<file path="config.mk">
export PLATFORM = asap7
export DESIGN_NAME = riscv_muldiv
export DESIGN_NICKNAME = d
export VERILOG_FILES = /design/src/rtl/riscv_muldiv_pkg.sv /design/src/rtl/riscv_div_step.sv /design/src/rtl/riscv_muldiv.sv
export SDC_FILE = /design/constraint.sdc
export NUM_CORES = 1
export LEC_CHECK = 0
export ABC_AREA = 1
export BUFFER_PORTS_ARGS = -buffer_cell BUFx4_ASAP7_75t_R
export CAP_MARGIN = 0
export CORE_MARGIN = 2
export CORE_UTILIZATION = 50
export CORNER = TC
export DETAILED_ROUTE_END_ITERATION = 8
export PLACE_DENSITY = 0.81
export REMOVE_ABC_BUFFERS = 1
export SLEW_MARGIN = 0
export SYNTH_ARGS = -nofsm -noshare
export SYNTH_HDL_FRONTEND = slang
export SYNTH_SLANG_ARGS = --single-unit
</file>
<file path="constraint.sdc">
# times in ps, capacitances in fF
create_clock -name clk_i -period 570 [get_ports clk_i]
set_input_delay 57 -clock clk_i [delete_from_list [all_inputs] [get_ports clk_i]]
set_output_delay 57 -clock clk_i [all_outputs]
set_load 0.5 [all_outputs]
</file>
<file path="src/rtl/riscv_muldiv_pkg.sv">
`default_nettype none
// +---------------------------------------------------------------------------+
// | riscv_muldiv_pkg : op encodings, FSM states and signedness helpers        |
// | Revision 1.0                                                              |
// +---------------------------------------------------------------------------+
package riscv_muldiv_pkg;

  localparam logic [2:0] OP_MUL    = 3'd0;
  localparam logic [2:0] OP_MULH   = 3'd1;
  localparam logic [2:0] OP_MULHSU = 3'd2;
  localparam logic [2:0] OP_MULHU  = 3'd3;
  localparam logic [2:0] OP_DIV    = 3'd4;
  localparam logic [2:0] OP_DIVU   = 3'd5;
  localparam logic [2:0] OP_REM    = 3'd6;
  localparam logic [2:0] OP_REMU   = 3'd7;

  typedef enum logic [1:0] {
    ST_IDLE = 2'd0,
    ST_BUSY = 2'd1,
    ST_DONE = 2'd2
  } state_e;

  function automatic logic is_div(input logic [2:0] op);
    return op[2];
  endfunction

  function automatic logic is_signed_a(input logic [2:0] op);
    return (op == OP_MULH) || (op == OP_MULHSU) || (op == OP_DIV) || (op == OP_REM);
  endfunction

  function automatic logic is_signed_b(input logic [2:0] op);
    return (op == OP_MULH) || (op == OP_DIV) || (op == OP_REM);
  endfunction

endpackage
`default_nettype wire

</file>
<file path="src/rtl/riscv_div_step.sv">
`default_nettype none
// +---------------------------------------------------------------------------+
// | riscv_div_step : one combinational restoring-division step                |
// | Revision 1.0                                                              |
// +---------------------------------------------------------------------------+
module riscv_div_step #(
  parameter int XLEN = 32
) (
  input  logic [XLEN-1:0] rem_i,
  input  logic [XLEN-1:0] div_i,
  input  logic            bit_i,
  output logic [XLEN-1:0] rem_o,
  output logic            q_o
);

  logic [XLEN:0]   shifted;
  logic [XLEN+1:0] diff;
  logic            unused_bits;

  assign shifted = {rem_i, bit_i};
  assign diff    = {1'b0, shifted} - {2'b00, div_i};
  assign q_o     = ~diff[XLEN+1];
  // rem_i < div_i keeps both candidates below div_i, so the top bits are always zero
  assign rem_o       = q_o ? diff[XLEN-1:0] : shifted[XLEN-1:0];
  assign unused_bits = diff[XLEN] ^ shifted[XLEN];

endmodule
`default_nettype wire

</file>
<file path="src/rtl/riscv_muldiv.sv">
`default_nettype none
// +---------------------------------------------------------------------------+
// | riscv_muldiv : iterative RV32M/RV64M multiply/divide unit with issue tag  |
// | Option: RISCV_MULDIV_FAST_MUL_EN selects single-cycle multiplies          |
// | Revision 1.0                                                              |
// +---------------------------------------------------------------------------+
module riscv_muldiv
  import riscv_muldiv_pkg::*;
#(
  parameter int XLEN  = 32,
  parameter int TAG_W = 4
) (
  input  logic             clk_i,
  input  logic             rst_ni,
  input  logic             valid_i,
  output logic             ready_o,
  input  logic [2:0]       op_i,
  input  logic [XLEN-1:0]  a_i,
  input  logic [XLEN-1:0]  b_i,
  input  logic [TAG_W-1:0] tag_i,
  input  logic             flush_i,
  output logic             valid_o,
  input  logic             ready_i,
  output logic [XLEN-1:0]  result_o,
  output logic [TAG_W-1:0] tag_o,
  output logic             busy_o
);

  localparam int               CNT_W    = $clog2(XLEN + 1);
  localparam logic [CNT_W-1:0] CNT_INIT = CNT_W'(XLEN);
  localparam logic [CNT_W-1:0] CNT_ONE  = CNT_W'(1);
  localparam logic [XLEN-1:0]  MOST_NEG = {1'b1, {(XLEN-1){1'b0}}};

  state_e            state_q, state_d;
  logic [2:0]        op_q, op_d;
  logic [TAG_W-1:0]  tag_q, tag_d, tag_out_q, tag_out_d;
  logic              neg_q, neg_d;
  logic [CNT_W-1:0]  cnt_q, cnt_d;
  logic [XLEN-1:0]   opnd_q, opnd_d;
  logic [2*XLEN-1:0] acc_q, acc_d;
  logic [XLEN-1:0]   res_q, res_d;
  logic              valid_q, valid_d;

  logic              sign_a, sign_b, neg_in;
  logic [XLEN-1:0]   mag_a, mag_b;
  logic              special;
  logic [XLEN-1:0]   special_res;

  assign sign_a = is_signed_a(op_i) & a_i[XLEN-1];
  assign sign_b = is_signed_b(op_i) & b_i[XLEN-1];
  assign mag_a  = sign_a ? -a_i : a_i;
  assign mag_b  = sign_b ? -b_i : b_i;
  assign neg_in = (op_i == OP_REM) ? sign_a : (sign_a ^ sign_b);

`ifdef RISCV_MULDIV_FAST_MUL_EN
  logic [2*XLEN-1:0] fast_mag, fast_prod;
  assign fast_mag  = {{XLEN{1'b0}}, mag_a} * {{XLEN{1'b0}}, mag_b};
  assign fast_prod = neg_in ? -fast_mag : fast_mag;
`endif

  // Results known at accept bypass the iterative datapath entirely
  always_comb begin
    special     = 1'b0;
    special_res = '0;
    if (is_div(op_i) && (b_i == '0)) begin
      special     = 1'b1;
      special_res = ((op_i == OP_DIV) || (op_i == OP_DIVU)) ? '1 : a_i;
    end else if (((op_i == OP_DIV) || (op_i == OP_REM)) && (a_i == MOST_NEG) && (b_i == '1)) begin
      special     = 1'b1;
      special_res = (op_i == OP_DIV) ? a_i : '0;
    end
`ifdef RISCV_MULDIV_FAST_MUL_EN
    else if (!is_div(op_i)) begin
      special     = 1'b1;
      special_res = (op_i == OP_MUL) ? fast_prod[XLEN-1:0] : fast_prod[2*XLEN-1:XLEN];
    end
`endif
  end

  // acc holds {partial, multiplier} for multiply and {remainder, dividend/quotient} for divide
  logic [XLEN:0]     mul_sum;
  logic [XLEN-1:0]   div_rem;
  logic              div_q;
  logic [2*XLEN-1:0] acc_step;

  assign mul_sum = {1'b0, acc_q[2*XLEN-1:XLEN]} + {1'b0, opnd_q & {XLEN{acc_q[0]}}};

  riscv_div_step #(
    .XLEN (XLEN)
  ) u_div_step (
    .rem_i (acc_q[2*XLEN-1:XLEN]),
    .div_i (opnd_q),
    .bit_i (acc_q[XLEN-1]),
    .rem_o (div_rem),
    .q_o   (div_q)
  );

  assign acc_step = is_div(op_q) ? {div_rem, acc_q[XLEN-2:0], div_q}
                                 : {mul_sum, acc_q[XLEN-1:1]};

  logic [2*XLEN-1:0] prod_fix;
  logic [XLEN-1:0]   quo_fix, rem_fix, final_res;

  assign prod_fix = neg_q ? -acc_step : acc_step;
  assign quo_fix  = neg_q ? -acc_step[XLEN-1:0] : acc_step[XLEN-1:0];
  assign rem_fix  = neg_q ? -acc_step[2*XLEN-1:XLEN] : acc_step[2*XLEN-1:XLEN];

  always_comb begin
    final_res = rem_fix;
    case (op_q)
      OP_MUL:                        final_res = prod_fix[XLEN-1:0];
      OP_MULH, OP_MULHSU, OP_MULHU:  final_res = prod_fix[2*XLEN-1:XLEN];
      OP_DIV, OP_DIVU:               final_res = quo_fix;
      default:                       final_res = rem_fix;
    endcase
  end

  always_comb begin
    state_d   = state_q;
    op_d      = op_q;
    tag_d     = tag_q;
    neg_d     = neg_q;
    cnt_d     = cnt_q;
    opnd_d    = opnd_q;
    acc_d     = acc_q;
    res_d     = res_q;
    tag_out_d = tag_out_q;
    valid_d   = valid_q;
    if (flush_i) begin
      state_d = ST_IDLE;
      valid_d = 1'b0;
    end else begin
      case (state_q)
        ST_IDLE: begin
          if (valid_i) begin
            op_d  = op_i;
            tag_d = tag_i;
            neg_d = neg_in;
            cnt_d = CNT_INIT;
            if (is_div(op_i)) begin
              opnd_d = mag_b;
              acc_d  = {{XLEN{1'b0}}, mag_a};
            end else begin
              opnd_d = mag_a;
              acc_d  = {{XLEN{1'b0}}, mag_b};
            end
            if (special) begin
              state_d   = ST_DONE;
              valid_d   = 1'b1;
              res_d     = special_res;
              tag_out_d = tag_i;
            end else begin
              state_d = ST_BUSY;
            end
          end
        end
        ST_BUSY: begin
          acc_d = acc_step;
          cnt_d = cnt_q - CNT_ONE;
          if (cnt_q == CNT_ONE) begin
            state_d   = ST_DONE;
            valid_d   = 1'b1;
            res_d     = final_res;
            tag_out_d = tag_q;
          end
        end
        ST_DONE: begin
          if (ready_i) begin
            state_d = ST_IDLE;
            valid_d = 1'b0;
          end
        end
        default: state_d = ST_IDLE;
      endcase
    end
  end

  always_ff @(posedge clk_i or negedge rst_ni) begin
    if (!rst_ni) begin
      state_q   <= ST_IDLE;
      op_q      <= '0;
      tag_q     <= '0;
      neg_q     <= 1'b0;
      cnt_q     <= '0;
      opnd_q    <= '0;
      acc_q     <= '0;
      res_q     <= '0;
      tag_out_q <= '0;
      valid_q   <= 1'b0;
    end else begin
      state_q   <= state_d;
      op_q      <= op_d;
      tag_q     <= tag_d;
      neg_q     <= neg_d;
      cnt_q     <= cnt_d;
      opnd_q    <= opnd_d;
      acc_q     <= acc_d;
      res_q     <= res_d;
      tag_out_q <= tag_out_d;
      valid_q   <= valid_d;
    end
  end

  assign ready_o  = (state_q == ST_IDLE) && !flush_i;
  assign busy_o   = (state_q != ST_IDLE);
  assign valid_o  = valid_q;
  assign result_o = res_q;
  assign tag_o    = tag_out_q;

endmodule
`default_nettype wire

</file>
<file path="asap7_excerpts/config.mk">
# Some lines of asap7/config.mk
# A value set with ?= is a default, which the design's own settings replace.
export DONT_USE_CELLS          = *x1p*_ASAP7* *xp*_ASAP7*
export DONT_USE_CELLS          += SDF* ICG*
export IO_PLACER_H             ?= M4
export IO_PLACER_V             ?= M5
export MIN_ROUTING_LAYER       ?= M2
export MIN_CLK_ROUTING_LAYER   ?= M4
export MAX_ROUTING_LAYER       ?= M7
</file>
<file path="asap7_excerpts/tech.lef">
# Some lines of asap7/lef/asap7_tech_1x_201209.lef
LAYER M1
  TYPE ROUTING ;
  DIRECTION VERTICAL ;
  PITCH 0.036 ;
  WIDTH 0.018 ;
END M1
LAYER M2
  TYPE ROUTING ;
  DIRECTION HORIZONTAL ;
  WIDTH 0.018 ;
  PITCH 0.045 0.036 ;
END M2
LAYER M3
  TYPE ROUTING ;
  DIRECTION VERTICAL ;
  PITCH 0.036 ;
  WIDTH 0.018 ;
END M3
LAYER M4
  TYPE ROUTING ;
  DIRECTION HORIZONTAL ;
  PITCH 0.048 ;
  WIDTH 0.024 ;
END M4
LAYER M5
  TYPE ROUTING ;
  DIRECTION VERTICAL ;
  PITCH 0.048 ;
  WIDTH 0.024 ;
END M5
LAYER M6
  TYPE ROUTING ;
  DIRECTION HORIZONTAL ;
  PITCH 0.064 ;
  WIDTH 0.032 ;
END M6
LAYER M7
  TYPE ROUTING ;
  DIRECTION VERTICAL ;
  PITCH 0.064 ;
  WIDTH 0.032 ;
  TYPE ROUTING ;
  DIRECTION VERTICAL ;
END M7
# Some lines of asap7/lef/asap7sc7p5t_28_R_1x_220121a.lef
SITE asap7sc7p5t
  CLASS CORE ;
  SIZE 0.054 BY 0.270 ;
END asap7sc7p5t
</file>
<file path="asap7_excerpts/setRC.tcl">
# Some lines of asap7/setRC.tcl
# kohm/um and fF/um, for estimates until the routed wires are extracted.
set_layer_rc -layer M2 -resistance 4.62311E-02 -capacitance 1.84542E-01
set_layer_rc -layer M3 -resistance 3.63251E-02 -capacitance 1.53955E-01
set_layer_rc -layer M4 -resistance 2.03083E-02 -capacitance 1.89434E-01
set_layer_rc -layer M5 -resistance 1.93005E-02 -capacitance 1.71593E-01
set_layer_rc -layer M6 -resistance 1.18619E-02 -capacitance 1.76146E-01
set_layer_rc -layer M7 -resistance 1.25311E-02 -capacitance 1.47030E-01
set_wire_rc -signal -resistance 3.23151E-02 -capacitance 1.73323E-01
set_wire_rc -clock -resistance 5.13971E-02 -capacitance 1.44549E-01
</file>
<file path="asap7_excerpts/cells.lib">
/* Parts of the Liberty data used for synthesis and timing (excerpt, values as in the source).
   Cells: for some kinds of gate, the type with the most total area after synthesis of the first
   run. It also covers part of the worst setup path after layout of the first run. Delay tables are
   given for some arcs of that path. Further tables are examples, with their first few index points
   only. All files have the units and conditions of the first. Everything else is left out. */
/* asap7/lib/NLDM/asap7sc7p5t_OA_RVT_TT_nldm_211120.lib.gz */
library (asap7sc7p5t_OA_RVT_TT_nldm_211120) {
  delay_model : table_lookup;
  capacitive_load_unit (1,ff);
  leakage_power_unit : "1pW";
  time_unit : "1ps";
  voltage_unit : "1V";
  input_threshold_pct_fall : 50;
  input_threshold_pct_rise : 50;
  nom_temperature : 25;
  nom_voltage : 0.7;
  output_threshold_pct_fall : 50;
  output_threshold_pct_rise : 50;
  slew_lower_threshold_pct_fall : 10;
  slew_lower_threshold_pct_rise : 10;
  slew_upper_threshold_pct_fall : 90;
  slew_upper_threshold_pct_rise : 90;
  operating_conditions (PVT_0P7V_25C) {
    process : 1;
    temperature : 25;
    voltage : 0.7;
  }
  lu_table_template (delay_template_7x7_x1) {
    variable_1 : input_net_transition;
    variable_2 : total_output_net_capacitance;
  }
  cell (OAI21x1_ASAP7_75t_R) {
    area : 0.11664;
    pin (Y) {
      direction : output;
      function : "(!A1 * !A2) + (!B)";
      timing () {
        related_pin : "A2";
        timing_sense : negative_unate;
        timing_type : combinational;
        cell_fall (delay_template_7x7_x1) {
          index_1 ("5, 10, 20, 40, 80, 160, 320");
          index_2 ("0.72, 1.44, 2.88, 5.76, 11.52, 23.04, 46.08");
          values ( \
            "7.93771, 10.0274, 14.1564, 22.3488, 38.6922, 71.3622, 136.674", \
            "9.15038, 11.2579, 15.4091, 23.6117, 39.9646, 72.624, 137.934", \
            "11.1191, 13.4981, 17.8524, 26.0543, 42.4635, 75.1129, 140.378", \
            "14.0621, 16.9359, 21.9755, 30.9006, 47.2554, 79.7916, 145.194", \
            "17.9028, 21.7487, 28.0838, 38.6772, 56.7831, 89.4328, 155.082", \
            "22.6691, 27.8013, 36.4449, 50.1675, 72.1214, 108.749, 174.267", \
            "28.2211, 35.3071, 47.0391, 65.5644, 94.2023, 138.655, 212.516" \
          );
        }
      }
    }
    pin (A1) {
      direction : input;
      capacitance : 1.1124;
    }
    pin (A2) {
      direction : input;
      capacitance : 0.952497;
    }
    pin (B) {
      direction : input;
      capacitance : 1.25069;
    }
  }
}
/* asap7/lib/NLDM/asap7sc7p5t_SEQ_RVT_TT_nldm_220123.lib */
library (asap7sc7p5t_SEQ_RVT_TT_nldm_220123) {
  power_lut_template (passive_power_template_7x1) {
    variable_1 : input_transition_time;
  }
  cell (DFFASRHQNx1_ASAP7_75t_R) {
    area : 0.37908;
    leakage_power () {
      value : 288.555;
    }
    pin (QN) {
      direction : output;
      function : "IQN";
    }
    pin (CLK) {
      direction : input;
      capacitance : 0.462899;
      internal_power () {
        when : "(!D * !RESETN * !SETN * !QN)";
        rise_power (passive_power_template_7x1) {
          index_1 ("5, 10, 20");
          values ( \
            "0.267014, 0.264108, 0.259228" \
          );
        }
      }
    }
    pin (D) {
      direction : input;
      capacitance : 0.561679;
    }
    pin (RESETN) {
      direction : input;
      capacitance : 0.73979;
    }
    pin (SETN) {
      direction : input;
      capacitance : 1.07945;
    }
    ff (IQN,IQNN) {
      clear : "!SETN";
      clocked_on : "CLK";
      next_state : "!D";
      preset : "!RESETN";
    }
  }
}
/* asap7/lib/NLDM/asap7sc7p5t_SIMPLE_RVT_TT_nldm_211120.lib.gz */
library (asap7sc7p5t_SIMPLE_RVT_TT_nldm_211120) {
  lu_table_template (delay_template_7x7_x1) {
    variable_1 : input_net_transition;
    variable_2 : total_output_net_capacitance;
  }
  power_lut_template (power_template_7x7_x1) {
    variable_1 : input_transition_time;
    variable_2 : total_output_net_capacitance;
  }
  cell (NAND2x1_ASAP7_75t_R) {
    area : 0.08748;
    leakage_power () {
      value : 91.2355;
    }
    pin (Y) {
      direction : output;
      function : "(!A) + (!B)";
    }
    pin (A) {
      direction : input;
      capacitance : 0.990183;
    }
    pin (B) {
      direction : input;
      capacitance : 0.990331;
    }
  }
  cell (NOR2x1_ASAP7_75t_R) {
    area : 0.08748;
    leakage_power () {
      value : 82.0628;
    }
    pin (Y) {
      direction : output;
      function : "(!A * !B)";
      timing () {
        related_pin : "B";
        timing_sense : negative_unate;
        timing_type : combinational;
        cell_fall (delay_template_7x7_x1) {
          index_1 ("5, 10, 20, 40, 80, 160, 320");
          index_2 ("0.72, 1.44, 2.88, 5.76, 11.52, 23.04, 46.08");
          values ( \
            "7.43746, 9.9339, 14.7059, 24.0768, 42.7838, 80.1094, 154.764", \
            "9.06089, 11.5417, 16.4448, 25.7787, 44.5342, 81.8424, 156.466", \
            "11.6821, 14.8341, 19.867, 29.299, 48.0189, 85.2409, 159.968", \
            "15.2783, 19.5744, 26.2043, 36.3938, 55.0684, 92.5107, 166.811", \
            "20.1884, 25.9605, 35.1044, 48.7026, 69.7167, 107.044, 181.205", \
            "26.9752, 34.8514, 47.2917, 66.0905, 94.0984, 135.964, 210.14", \
            "36.3657, 47.0843, 63.6853, 89.4632, 127.108, 184.665, 268.804" \
          );
        }
      }
      internal_power () {
        related_pin : "B";
        rise_power (power_template_7x7_x1) {
          index_1 ("5, 10");
          index_2 ("0.72, 1.44, 2.88");
          values ( \
            "0.228081, 0.232551, 0.235763", \
            "0.22085, 0.227728, 0.229636" \
          );
        }
      }
    }
    pin (A) {
      direction : input;
      capacitance : 1.00136;
    }
    pin (B) {
      direction : input;
      capacitance : 1.01718;
    }
  }
}
</file>
## The excerpt's cells in the synthesized netlist of the first run

Cells by type:

| library cell | count | total area (um^2) |
|---|---|---|
| DFFASRHQNx1 | 149 | 56.483 |
| NOR2x1 | 410 | 35.867 |
| NAND2x1 | 404 | 35.342 |
| OAI21x1 | 275 | 32.076 |
| other types (41) | 1772 | 174.041 |
| all cells | 3010 | 333.809 |

## Slew, load and delay along the final worst setup path of the first run

Extracted parasitics: loads include the wires, and delays are computed at the effective capacitance, not at the whole load.

| launch | value |
|---|---|
| path type | reg2reg |
| clock arrival at the launching flip-flop | 83.4 ps |

Arc by arc:

| library cell | timing arc | edges | wire delay to the input (ps) | input transition (ps) | load capacitance (fF) | cell delay (ps) | arrival at the output (ps) |
|---|---|---|---|---|---|---|---|
| DFFASRHQNx1 | CLK->QN | rise->fall | 0.0 | 14.2 | 2.52 | 68.0 | 151.4 |
| BUFx6f | A->Y | fall->fall | 0.2 | 36.1 | 11.53 | 30.6 | 182.2 |
| BUFx12f | A->Y | fall->fall | 3.4 | 22.6 | 11.95 | 23.5 | 209.1 |
| NOR2x2 | B->Y | fall->rise | 3.2 | 16.8 | 4.07 | 17.2 | 229.4 |
| BUFx3 | A->Y | rise->rise | 0.5 | 24.0 | 0.88 | 20.5 | 250.4 |
| XOR2x2 | A->Y | rise->fall | 0.1 | 7.5 | 2.04 | 28.2 | 278.6 |
| NAND2x1 | B->Y | fall->rise | 0.1 | 14.8 | 1.22 | 13.8 | 292.6 |
| NOR2x1 | A->Y | rise->fall | 0.2 | 19.6 | 2.35 | 19.3 | 312.0 |
| AOI21x1 | A1->Y | fall->rise | 0.3 | 23.1 | 5.26 | 31.7 | 344.0 |
| OAI21x1 | A2->Y | rise->fall | 1.5 | 55.2 | 3.59 | 26.4 | 371.9 |
| XOR2x2 | A->Y | fall->fall | 0.8 | 34.2 | 1.30 | 35.0 | 407.6 |
| NOR2x1 | B->Y | fall->rise | 0.1 | 11.6 | 1.68 | 14.1 | 421.9 |
| AOI21x1 | B->Y | rise->fall | 0.2 | 36.6 | 4.46 | 26.0 | 448.1 |
| NAND2x1 | A->Y | fall->rise | 1.9 | 38.0 | 2.78 | 30.8 | 480.8 |
| NOR2x1 | B->Y | rise->fall | 0.3 | 35.9 | 2.36 | 22.5 | 503.7 |
| AOI21x1 | A2->Y | fall->rise | 0.3 | 25.2 | 2.22 | 21.4 | 525.4 |
| NOR3x1 | A->Y | rise->fall | 0.2 | 56.2 | 4.98 | 38.9 | 564.5 |
| NAND2x1 | B->Y | fall->rise | 1.3 | 56.4 | 1.99 | 29.0 | 594.7 |
| OAI21x1 | A2->Y | rise->fall | 0.3 | 32.7 | 1.22 | 14.8 | 609.8 |
| AOI21x1 | B->Y | fall->rise | 0.1 | 21.5 | 1.16 | 17.1 | 627.0 |
| OAI21x1 | A2->Y | rise->fall | 0.1 | 19.6 | 1.05 | 12.1 | 639.2 |
| NAND2x1 | B->Y | fall->rise | 0.1 | 15.7 | 0.93 | 12.9 | 652.1 |

| end of the path | value |
|---|---|
| data arrival time | 652.2 ps |
| data required time | 633.8 ps |
| path slack | -18.4 ps |

==> results.md, run 1 <==
* IO Count at 115
* Reg clk slew, reported paths at 15 ps
* Rows at 95
* Register Area at 56.5 um2
* Ys Warns at 1
* Final Setup Violations at 21
* Period Utilization, post-route at 103%
* Largest net degree at the start of global routing at 73
* CP Launch Type: flop
* Final ANT Viol Nets at 0
* Worst Slack Setup Final at -18.4 ps
* First-pass GRT wire length at 14800 um
* Slowest CP cell: DFFASRHQNx1
* Starting Density at 50.5%
* Num CTS Buffers at 17
* DP Wirelength at 8450 um
* # diodes at 0
* M4 WL post-DR at 1900 um
* CTS tree: built
* Minimum clock period at 588 ps
* Mapped Cells at 3010
* Largest area contributor in the netlist: DFFASRHQNx1
* F_max at 1700 MHz
* Sum Neg Setup Slack at -221 ps
* Clk Latency, worst-skew pair at 86 ps
* Worst-margin pin slew at 293 ps
* WL/cell at 2.69 um
* Post-synth cell types at 45
* Share of flip-flops with an asynchronous set or reset at 100%
* M3 WL at 4990 um
* RSZ-0062 raised after global routing: yes
* Status: finished with violations
* Port Buffers at 114
* Mean Syn Cell Area at 0.111 um2
* Via count at 29800
* Fraction of layout cells with a size suffix above 1 at 30.9%
* Top cells by count, synth: 410 x NOR2x1, 404 x NAND2x1, 399 x INVx1
* Layout filler cell count at 3299
* Top-count cell post-synth: NOR2x1
* Vias in the first global route at 25200
* Post-DR vias/cell at 7.76
* Final Instance Count excl. Fillers at 3836
* Setup CP Type: reg -> reg
* Final-report max-slew violation count at 0
* Post-synthesis instance area at 334 um2
* Sequential fraction of the synthesis area at 16.9%
* Area contributors post-synth: DFFASRHQNx1 17%, NOR2x1 11%, NAND2x1 11%
* Worst setup EP type: flop
* M2 WL at 3160 um
* Synth top area share at 16.9%
* CTS max path bufs at 2
* Sinks on Clock Net at 149
* Nets at 3663
* Global placement routability congestion at 0.689
* Multi-input logic area at 249 um2
* Critical path, cell by cell: BUFx6f, BUFx12f, NOR2x2, BUFx3, XOR2x2, NAND2x1, NOR2x1, AOI21x1, OAI21x1, XOR2x2, NOR2x1, AOI21x1, NAND2x1, NOR2x1, AOI21x1, NOR3x1, NAND2x1, OAI21x1, AOI21x1, OAI21x1, NAND2x1
* DR iter-0 viols at 757
* CP arrival at 652 ps
* Core ar. at 661 um2
* Overall die height at 29.8 um
* Rel. slew slack at 8.28%
* Worst path required time at 634 ps
* Failing checks: negative hold slack, negative setup slack
* Full die area at 890 um2
* Fin util at 60.4%
* Area Growth Syn to Fin at 19.5%
* Worst min-delay path class: in -> async
* Primary FF master, synth: DFFASRHQNx1
* Routed Wire Length at 10300 um
* Gr ovfl total at 0
* Biggest cell delay along the critical path at 68 ps
* Top Layer Used: M6
* Hold Vio Cnt, Final at 4
* First-pass iteration count of the detailed router at 4
* Max cap viols at 0
* Fin Hold WS at -2.65 ps
* Seq cells post-synth at 149
* Die Span X at 29.8 um
* # placed instances at 3718
* DR DRC count at 0
* Crit path max fanout at 7
* H-tree depth at 4
* CTS Root Cell: BUFx8
* Clock Skews at 8.38 ps
* Total track usage at 13.4%
[area by class of cell]
| type | instances | area share (%) |
|---|---|---|
| Sequential cell | 149 | 14.2 |
| Inverter | 421 | 4.75 |
| Tap cell | 238 | 1.74 |
| Clock buffer | 17 | 1.33 |
| Multi-Input combinational cell | 2306 | 62.5 |
| Clock inverter | 15 | 0.950 |
| Timing Repair Buffer | 541 | 12.9 |
| Tie cell | 149 | 1.63 |
[timing repair]
item / in CTS / in global routing
setup buffers: 29 / 51
endpoints found under the setup margin: 25 / 30
hold endpoints to repair: 37 / 0
gates cloned: 1 / 0
resized for setup: 30 / 30
hold buffers: 5 / 0
pin swaps: 41 / 72
[through the flow]
stage	hold slack [ps]	worst slack, ps	instance area, um2
2_1_floorplan	35.8	-698	329
3_5_place_dp	60.2	-24.3	379
5_1_grt	-0.0986	-28.7	399
4_1_cts	0.934	-3.05	393
6_report	-2.65	-18.4	399
3_3_place_gp	61.0	-18.2	379
[placed cells by master (no fill, tap or decap), types with 28 or more instances in the layout]
cell type	netlist	routed
BUFx6f	10	37
XOR2x2	149	149
BUFx4	4	114
INVx2	20	30
OA21x2	115	115
AO22x1	47	47
AO21x1	201	199
DFFASRHQNx1	149	149
NAND2x1	404	392
NAND2x2	16	28
NOR2x1	410	392
AND2x2	96	93
NAND3x1	43	41
OAI21x1	275	275
TIEHIx1	1	149
AOI21x1	247	247
NOR2x2	21	39
AND3x1	62	62
XNOR2x2	44	44
INVx1	399	388
BUFx3	26	380
[cells by family (layout without fill, tap and decap cells)]
family | after synthesis | in the layout | share of synthesized area, %
simple gates | 1148 | 1148 | 32.4
compound gates | 957 | 957 | 31.9
buf+inv | 554 | 994 | 9.03
xor+xnor | 197 | 197 | 9.48
flops | 149 | 149 | 16.9
fa+ha+maj | 4 | 4 | 0.201
other cells | 1 | 149 | 0.0131
[routing by layer]
layer / track usage, % / vias up
M7: 0 / -
M5: 2.65 / 12
M4: 5.95 / 243
M1: - / 10800
M6: 0 / 0
M3: 26.9 / 2736
M2: 29.9 / 16000
[sequential cells by signal (all words and copies together) (netlist names)]
register  count
tag_o         4
op_q          3
result_o     32
cnt_q         6
opnd_q       32
tag_q         4
state_q       2
acc_q        64
valid_o       1
neg_q         1
[critical path, delay by kind of cell (launching register included)]
| family | cells | cell delay [ps] |
|---|---|---|
| compound gates | 7 | 150 |
| xor+xnor | 2 | 63 |
| buf+inv | 3 | 75 |
| flops | 1 | 68 |
| simple gates | 9 | 198 |
[path summary, 6_finish.rpt]
path | to | startpoint | slack, ps | depth (start not counted)
max | result_o[22]$_DFFE_PN0P_ | acc_q[0]$_DFFE_PN0P_ | -18 | 21
min | cnt_q[2]$_DFFE_PN0P_ | rst_ni | -3 | 2
max reg2reg | result_o[22]$_DFFE_PN0P_ | acc_q[0]$_DFFE_PN0P_ | -18 | 21
min reg2reg | acc_q[7]$_DFFE_PN0P_ | acc_q[7]$_DFFE_PN0P_ | 62 | 1
max in group asynchronous | acc_q[13]$_DFFE_PN0P_ | rst_ni | 408 | 3
min in group clk_i | op_q[0]$_DFFE_PN0P_ | op_i[0] | 7 | 2
Power of run 1 is left out: the tool's default activity adds up to more than one toggle a clock period on the data nets, which glitch-free logic cannot reach.
==> run 2: changes to the inputs <==
--- a/config.mk
+++ b/config.mk
@@ -18,3 +18,4 @@
 export SYNTH_ARGS = -nofsm -noshare
 export SYNTH_HDL_FRONTEND = slang
 export SYNTH_SLANG_ARGS = --single-unit
+export TNS_END_PERCENT = 10
==> results.md, run 2 (synthesis results as in run 1) <==
* Commonest non-fill, non-tap cell in the layout: NOR2x1
* R2r setup slk at -20 ps (-2 ps)
* Final Instance Count excl. Fillers at 3785 (-1.3%)
* Reg2Reg Depth at 24 (+14%)
* IO Count at 115 (unchanged)
* DR DRC count at 0 (unchanged)
* Reg power frac at 9.1%
* DP Wirelength at 8450 um (unchanged)
* CP arrival at 652 ps (about the same)
* Max cap viols at 0 (unchanged)
* # placed instances at 3718 (unchanged)
* Most frequent cells in the layout: 399 x NOR2x1, 398 x NAND2x1, 391 x INVx1
* Crit path max fanout at 7 (unchanged)
* Clock power share at 6.0%
* Core ar. at 661 um2 (unchanged)
* Layout filler cell count at 3397 (+3.0%)
* Worst R2R Start: opnd_q[9]$_DFFE_PN0P_
* Total track usage at 13.4% (about the same)
* Pleak at 0.326 uW
* Hold Vio Cnt, Final at 0 (-4)
* Die Span X at 29.8 um (unchanged)
* CTS tree: built
* Critical path destination: result_o[22]$_DFFE_PN0P_
* Gr ovfl total at 0 (unchanged)
* Biggest cell delay along the critical path at 75 ps (+7 ps)
* Clock Skews at 8.19 ps (-0.189 ps)
* Rel. slew slack at 11.6% (+3.3 points)
* Status: finished with violations
* Starting Density at 50.5% (unchanged)
* Worst-margin pin slew at 283 ps (-10.5 ps)
* Final ANT Viol Nets at 0 (unchanged)
* First-pass GRT wire length at 14800 um (about the same)
* H-tree depth at 4 (unchanged)
* Period Utilization, post-route at 104% (+0.29 points)
* Critical path, cell by cell: BUFx3, XOR2x2, NOR2x2, NAND2x1, INVx2, NAND2x1, INVx1, AOI21x1, OAI21x1, BUFx6f, BUFx6f, NOR2x1, INVx1, AOI21x1, NAND2x1, NOR2x1, AOI21x1, INVx1, AND2x4, NAND2x1, AND2x2, OAI21x1, OAI21x1, NAND2x1
* Worst setup EP type: flop
* Full die area at 890 um2 (unchanged)
* CTS max path bufs at 2 (unchanged)
* Worst path required time at 632 ps (-2 ps)
* Pint at 3120 uW
* Overall die height at 29.8 um (unchanged)
* F_max at 1690 MHz (-0.28%)
* First-pass iteration count of the detailed router at 4 (unchanged)
* Clk Latency, worst-skew pair at 86 ps (about the same)
* Largest reg by FF count: acc_q
* CP most frequent cell: NAND2x1
* RSZ-0062 raised after global routing: yes
* PwrDens at 17200 nW/um2
* CTS Root Cell: BUFx8
* Final-report max-slew violation count at 0 (unchanged)
* CP Launch Type: flop
* Largest net degree at the start of global routing at 73 (unchanged)
* Failing checks: negative setup slack
* DR iter-0 viols at 762 (+0.66%)
* Minimum clock period at 590 ps (+1.66 ps)
* Area Growth Syn to Fin at 17.8%
* RR Endpoint: result_o[22]$_DFFE_PN0P_
* Post-DR vias/cell at 7.80 (+0.46%)
* Via count at 29500 (-0.87%)
* Num CTS Buffers at 17 (unchanged)
* Peak VDD IR at 8.64 mV
* WL/cell at 2.69 um (about the same)
* Sinks on Clock Net at 149 (unchanged)
* Final Setup Violations at 22 (+4.8%)
* Setup CP Type: reg -> reg
* Reg clk slew, reported paths at 15 ps (about the same)
* Port Buffers at 114 (unchanged)
* Nets at 3612 (-1.4%)
* # diodes at 0 (unchanged)
* Fraction of layout cells with a size suffix above 1 at 29.4% (-1.5 points)
* Register Area at 56.5 um2 (unchanged)
* Routed Wire Length at 10200 um (-1.3%)
* Global placement routability congestion at 0.689 (unchanged)
* Crit path from: opnd_q[9]$_DFFE_PN0P_
* Worst min-delay path class: in -> async
* Multi-input logic area at 248 um2 (-0.38%)
* Rows at 95 (unchanged)
* Fin util at 59.5% (-0.89 points)
* Vias in the first global route at 25100 (-0.11%)
* Slowest CP cell: DFFASRHQNx1
* Combinational power share at 84.9%
* Max FFs per register at 64 (unchanged)
* NetSw at 3640 uW
* Worst Slack Setup Final at -20.0 ps (-1.66 ps)
* Sw Ratio at 53.9%
## run 2: how the worst min path moves through the flow
stage | startpoint | endpoint | slack [ps] | cells past startpoint
global route | rst_ni | cnt_q[0]$_DFFE_PN0P_ | 0.3 | 2
global placement | result_o[9]$_DFFE_PN0P_ | result_o[9]$_DFFE_PN0P_ | 61 | 1
floorplan | rst_ni | acc_q[0]$_DFFE_PN0P_ | 36 | 0
finish | rst_ni | cnt_q[0]$_DFFE_PN0P_ | 2 | 2
CTS | rst_ni | cnt_q[0]$_DFFE_PN0P_ | 0.9 | 2
detailed placement | result_o[9]$_DFFE_PN0P_ | result_o[9]$_DFFE_PN0P_ | 60 | 1
## run 2: what timing repair did
| action | 4_1_cts | 5_1_grt |
|---|---|---|
| resized for setup | 28 | 8 |
| endpoints found under the setup margin | 25 | 28 |
| hold buffers | 5 | 0 |
| gates cloned | 1 | 0 |
| setup buffers | 27 | 2 |
| endpoints found under the hold margin | 37 | 0 |
| pin swaps | 38 | 23 |
## run 2: metrics by stage
stage          area, um2  TNS [ps]  setup WS (ps)  power (uW)  hold slack, ps
6_report             393      -220          -20.0        6760            1.87
5_1_grt              393      -502          -32.2        6950           0.298
4_1_cts              392     -7.22          -3.05        6640           0.934
3_5_place_dp         379      -302          -24.3        6110            60.2
3_3_place_gp         379      -200          -18.2        6080            61.0
2_1_floorplan        329    -40139           -698        4830            35.8
## run 2: power groups by stage
stage / logic, uW / registers, uW / clock network (uW)
2_1_floorplan: 4110 / 713 / 0
3_3_place_gp: 5440 / 632 / 0
3_5_place_dp: 5480 / 633 / 0
4_1_cts: 5620 / 612 / 409
5_1_grt: 5910 / 622 / 421
6_report: 5740 / 616 / 408
## run 2: cell type report
| class | instances | share of cell area (%) |
|---|---|---|
| Clock buffer | 17 | 1.35 |
| Clock inverter | 15 | 0.964 |
| Inverter | 421 | 4.80 |
| Multi-Input combinational cell | 2306 | 63.2 |
| Sequential cell | 149 | 14.4 |
| Tap cell | 238 | 1.77 |
| Tie cell | 149 | 1.66 |
| Timing Repair Buffer | 490 | 11.9 |
## run 2: per-layer routing
metal,routed length [um],global-route usage (%),vias up
M1,-,-,10700
M2,3150,30.0,15900
M3,4880,26.8,2696
M4,1880,5.93,210
M5,265,2.71,12
M6,11,0,0
M7,0,0,-
## run 2: critical path, delay by kind of cell (launching register included)
kind / cells / cell delay (ps)
XOR/XNOR: 1 / 38
buffers and inverters: 7 / 142
AO/OA/AOI/OAI: 6 / 105
flip-flops: 1 / 75
AND/OR/NAND/NOR: 10 / 195
(Power assumes the default switching activity.)
==> run 3: changes to the inputs <==
--- a/config.mk
+++ b/config.mk
@@ -6,12 +6,15 @@
 export NUM_CORES = 1
 export LEC_CHECK = 0
 export ABC_AREA = 1
+export ABC_CLOCK_PERIOD_IN_PS = 570
 export BUFFER_PORTS_ARGS = -buffer_cell BUFx4_ASAP7_75t_R
 export CAP_MARGIN = 0
 export CORE_MARGIN = 2
 export CORE_UTILIZATION = 50
 export CORNER = TC
+export CTS_BUF_LIST = BUFx4_ASAP7_75t_R BUFx8_ASAP7_75t_R
 export DETAILED_ROUTE_END_ITERATION = 8
+export MAX_ROUTING_LAYER = M5
 export PLACE_DENSITY = 0.81
 export REMOVE_ABC_BUFFERS = 1
 export SLEW_MARGIN = 0
==> results.md, run 3 (synthesis results as in run 1) <==
* Setup CP Type: reg -> reg
* Final-report max-slew violation count at 0 (unchanged)
* Crit path buffers/inverters at 3 (-4)
* Num CTS Buffers at 17 (unchanged)
* Worst R2R Start: opnd_q[16]$_DFFE_PN0P_
* Clk Latency, worst-skew pair at 73 ps (-13 ps)
* # diodes at 0 (unchanged)
* Sinks on Clock Net at 149 (unchanged)
* Vias in the first global route at 25500 (+1.4%)
* Top Layer Used: M5
* CTS max path bufs at 2 (unchanged)
* Area Growth Syn to Fin at 18.9%
* Pre-CTS setup slack at -29.1 ps (-4.76 ps)
* Final Setup Violations at 26 (+18%)
* Total track usage at 17.4% (+4.0 points)
* Period Utilization, post-route at 103% (about the same)
* H-tree depth at 4 (unchanged)
* Critical path, cell by cell: XOR2x2, NOR2x1, AOI21x1, INVx1, AOI21x1, OAI21x1, AOI21x1, BUFx6f, AOI21x1, AOI21x1, NOR2x1, INVx1, NOR2x1, NAND2x1, OAI21x1, AND2x2, XOR2x1, NOR2x1, OAI21x1, NAND2x1
* Reg clk slew, reported paths at 19 ps (+5 ps)
* WL/cell at 2.69 um (about the same)
* Failing checks: negative setup slack
* Minimum clock period at 590 ps (-0.457 ps)
* Clock Skews at 6.21 ps (-1.98 ps)
* Fraction of layout cells with a size suffix above 1 at 31.5% (+2.1 points)
* Largest reg by FF count: acc_q
* First-pass GRT wire length at 14800 um (-0.34%)
* Crit path from: opnd_q[16]$_DFFE_PN0P_
* DP Wirelength at 8490 um (+0.44%)
* M3 WL at 4990 um (+2.2%)
* Worst min-delay path class: in -> async
* Layout filler cell count at 3337 (-1.8%)
* Worst setup EP type: flop
* Status: finished with violations
* F_max at 1700 MHz (about the same)
* Rows at 95 (unchanged)
* Most frequent cells in the layout: 390 x BUFx3, 385 x NAND2x1, 385 x NOR2x1
* M2 WL at 3230 um (+2.7%)
* Die Span X at 29.8 um (unchanged)
* CTS tree: built
* Worst Slack Setup Final at -19.6 ps (+0.457 ps)
* Via count at 29800 (+1.1%)
* IO Count at 115 (unchanged)
* Register Area at 56.5 um2 (unchanged)
* DR iter-0 viols at 577 (-24%)
* DR DRC count at 0 (unchanged)
* Gr ovfl total at 0 (unchanged)
* RR Endpoint: result_o[20]$_DFFE_PN0P_
* Rel. slew slack at 0.798% (-11 points)
* Fin Hold WS at 3.18 ps (+1.31 ps)
* Starting Density at 50.5% (unchanged)
* Routed Wire Length at 10300 um (+1.5%)
* Port Buffers at 114 (unchanged)
* CP arrival at 642 ps (-11 ps)
* Hold Vio Cnt, Final at 0 (unchanged)
* Pleak at 0.334 uW (+2.4%)
* Worst-margin pin slew at 317 ps (+34.4 ps)
* Multi-input logic area at 250 um2 (+0.67%)
* Final ANT Viol Nets at 0 (unchanged)
* Nets at 3671 (+1.6%)
* Full die area at 890 um2 (unchanged)
* Peak VDD IR at 8.66 mV (+0.28%)
* Slowest CP cell: DFFASRHQNx1
* Global placement routability congestion at 0.775 (+13%)
* Worst path required time at 622 ps (-10 ps)
* Max cap viols at 0 (unchanged)
* M4 WL post-DR at 1810 um (-3.7%)
* Crit path max fanout at 6 (-1)
* Largest net degree at the start of global routing at 89 (+22%)
* Commonest non-fill, non-tap cell in the layout: BUFx3
* Reg2Reg Depth at 20 (-17%)
* Core ar. at 661 um2 (unchanged)
* RSZ-0062 raised after global routing: yes
* First-pass iteration count of the detailed router at 6 (+2)
* Max FFs per register at 64 (unchanged)
* Post-DR vias/cell at 7.76 (-0.47%)
* Biggest cell delay along the critical path at 84 ps (+9 ps)
* CP Launch Type: flop
* R2r setup slk at -20 ps (about the same)
* CP most frequent cell: AOI21x1
* Cts hold-fix bufs at 0 (-5)
* PwrDens at 17200 nW/um2 (about the same)
* Overall die height at 29.8 um (unchanged)
* CTS Root Cell: BUFx8
* CP top delay family: compound AO/OA/AOI/OAI gates
run 3: changes by cell type in the layout (fill, tap and decap cells not counted), sizes merged:
cell	delta
BUF	+61
CKINVDC	-6
INV	+4
run 3: power breakdown:
group          internal (uW)  leakage (uW)  switching [uW]
Sequential               476        0.0240             144
Combinational           2560         0.304            3380
Clock                    122       0.00582             139
Total                   3160         0.334            3670
run 3: layout make-up:
class	count	area share (%)
tie	149	1.64
multi-input combinational	2306	63.0
clock inverter	13	0.459
sequential	149	14.2
inverter	421	4.79
clock buffer	19	0.819
tap	238	1.75
timing repair buffer	549	13.3
run 3: what timing repair did:
item / in CTS / in global routing
gates cloned: 1 / 1
setup buffers: 11 / 57
pin swaps: 10 / 108
endpoints found under the setup margin: 25 / 32
gates resized for setup: 15 / 61
run 3: layer usage:
layer / track usage (%) / up-vias
M3: 26.7 / 2815
M7: - / -
M1: - / 10800
M5: 2.88 / 0
M4: 4.97 / 221
M6: - / 0
M2: 30.4 / 16000
run 3: worst max-delay path by stage:
stage	to	depth (start not counted)
floorplan	result_o[13]$_DFFE_PN0P_	9
global placement	result_o[28]$_DFFE_PN0P_	20
detailed placement	result_o[28]$_DFFE_PN0P_	20
CTS	result_o[31]$_DFFE_PN0P_	22
global route	result_o[20]$_DFFE_PN0P_	20
finish	result_o[20]$_DFFE_PN0P_	20
run 3: metrics by stage:
stage / std cells / total power, uW / util (%) / setup TNS, ps / instance area [um2]
global placement: 3742 / 6120 / 57.7 / -227 / 381
detailed placement: 3742 / 6170 / 57.7 / -306 / 381
global route: 3844 / 7000 / 60.1 / -506 / 397
floorplan: 3025 / 4830 / - / -40139 / 329
finish: 3844 / 6830 / 60.1 / -224 / 397
CTS: 3786 / 6500 / 58.8 / -3.81 / 388
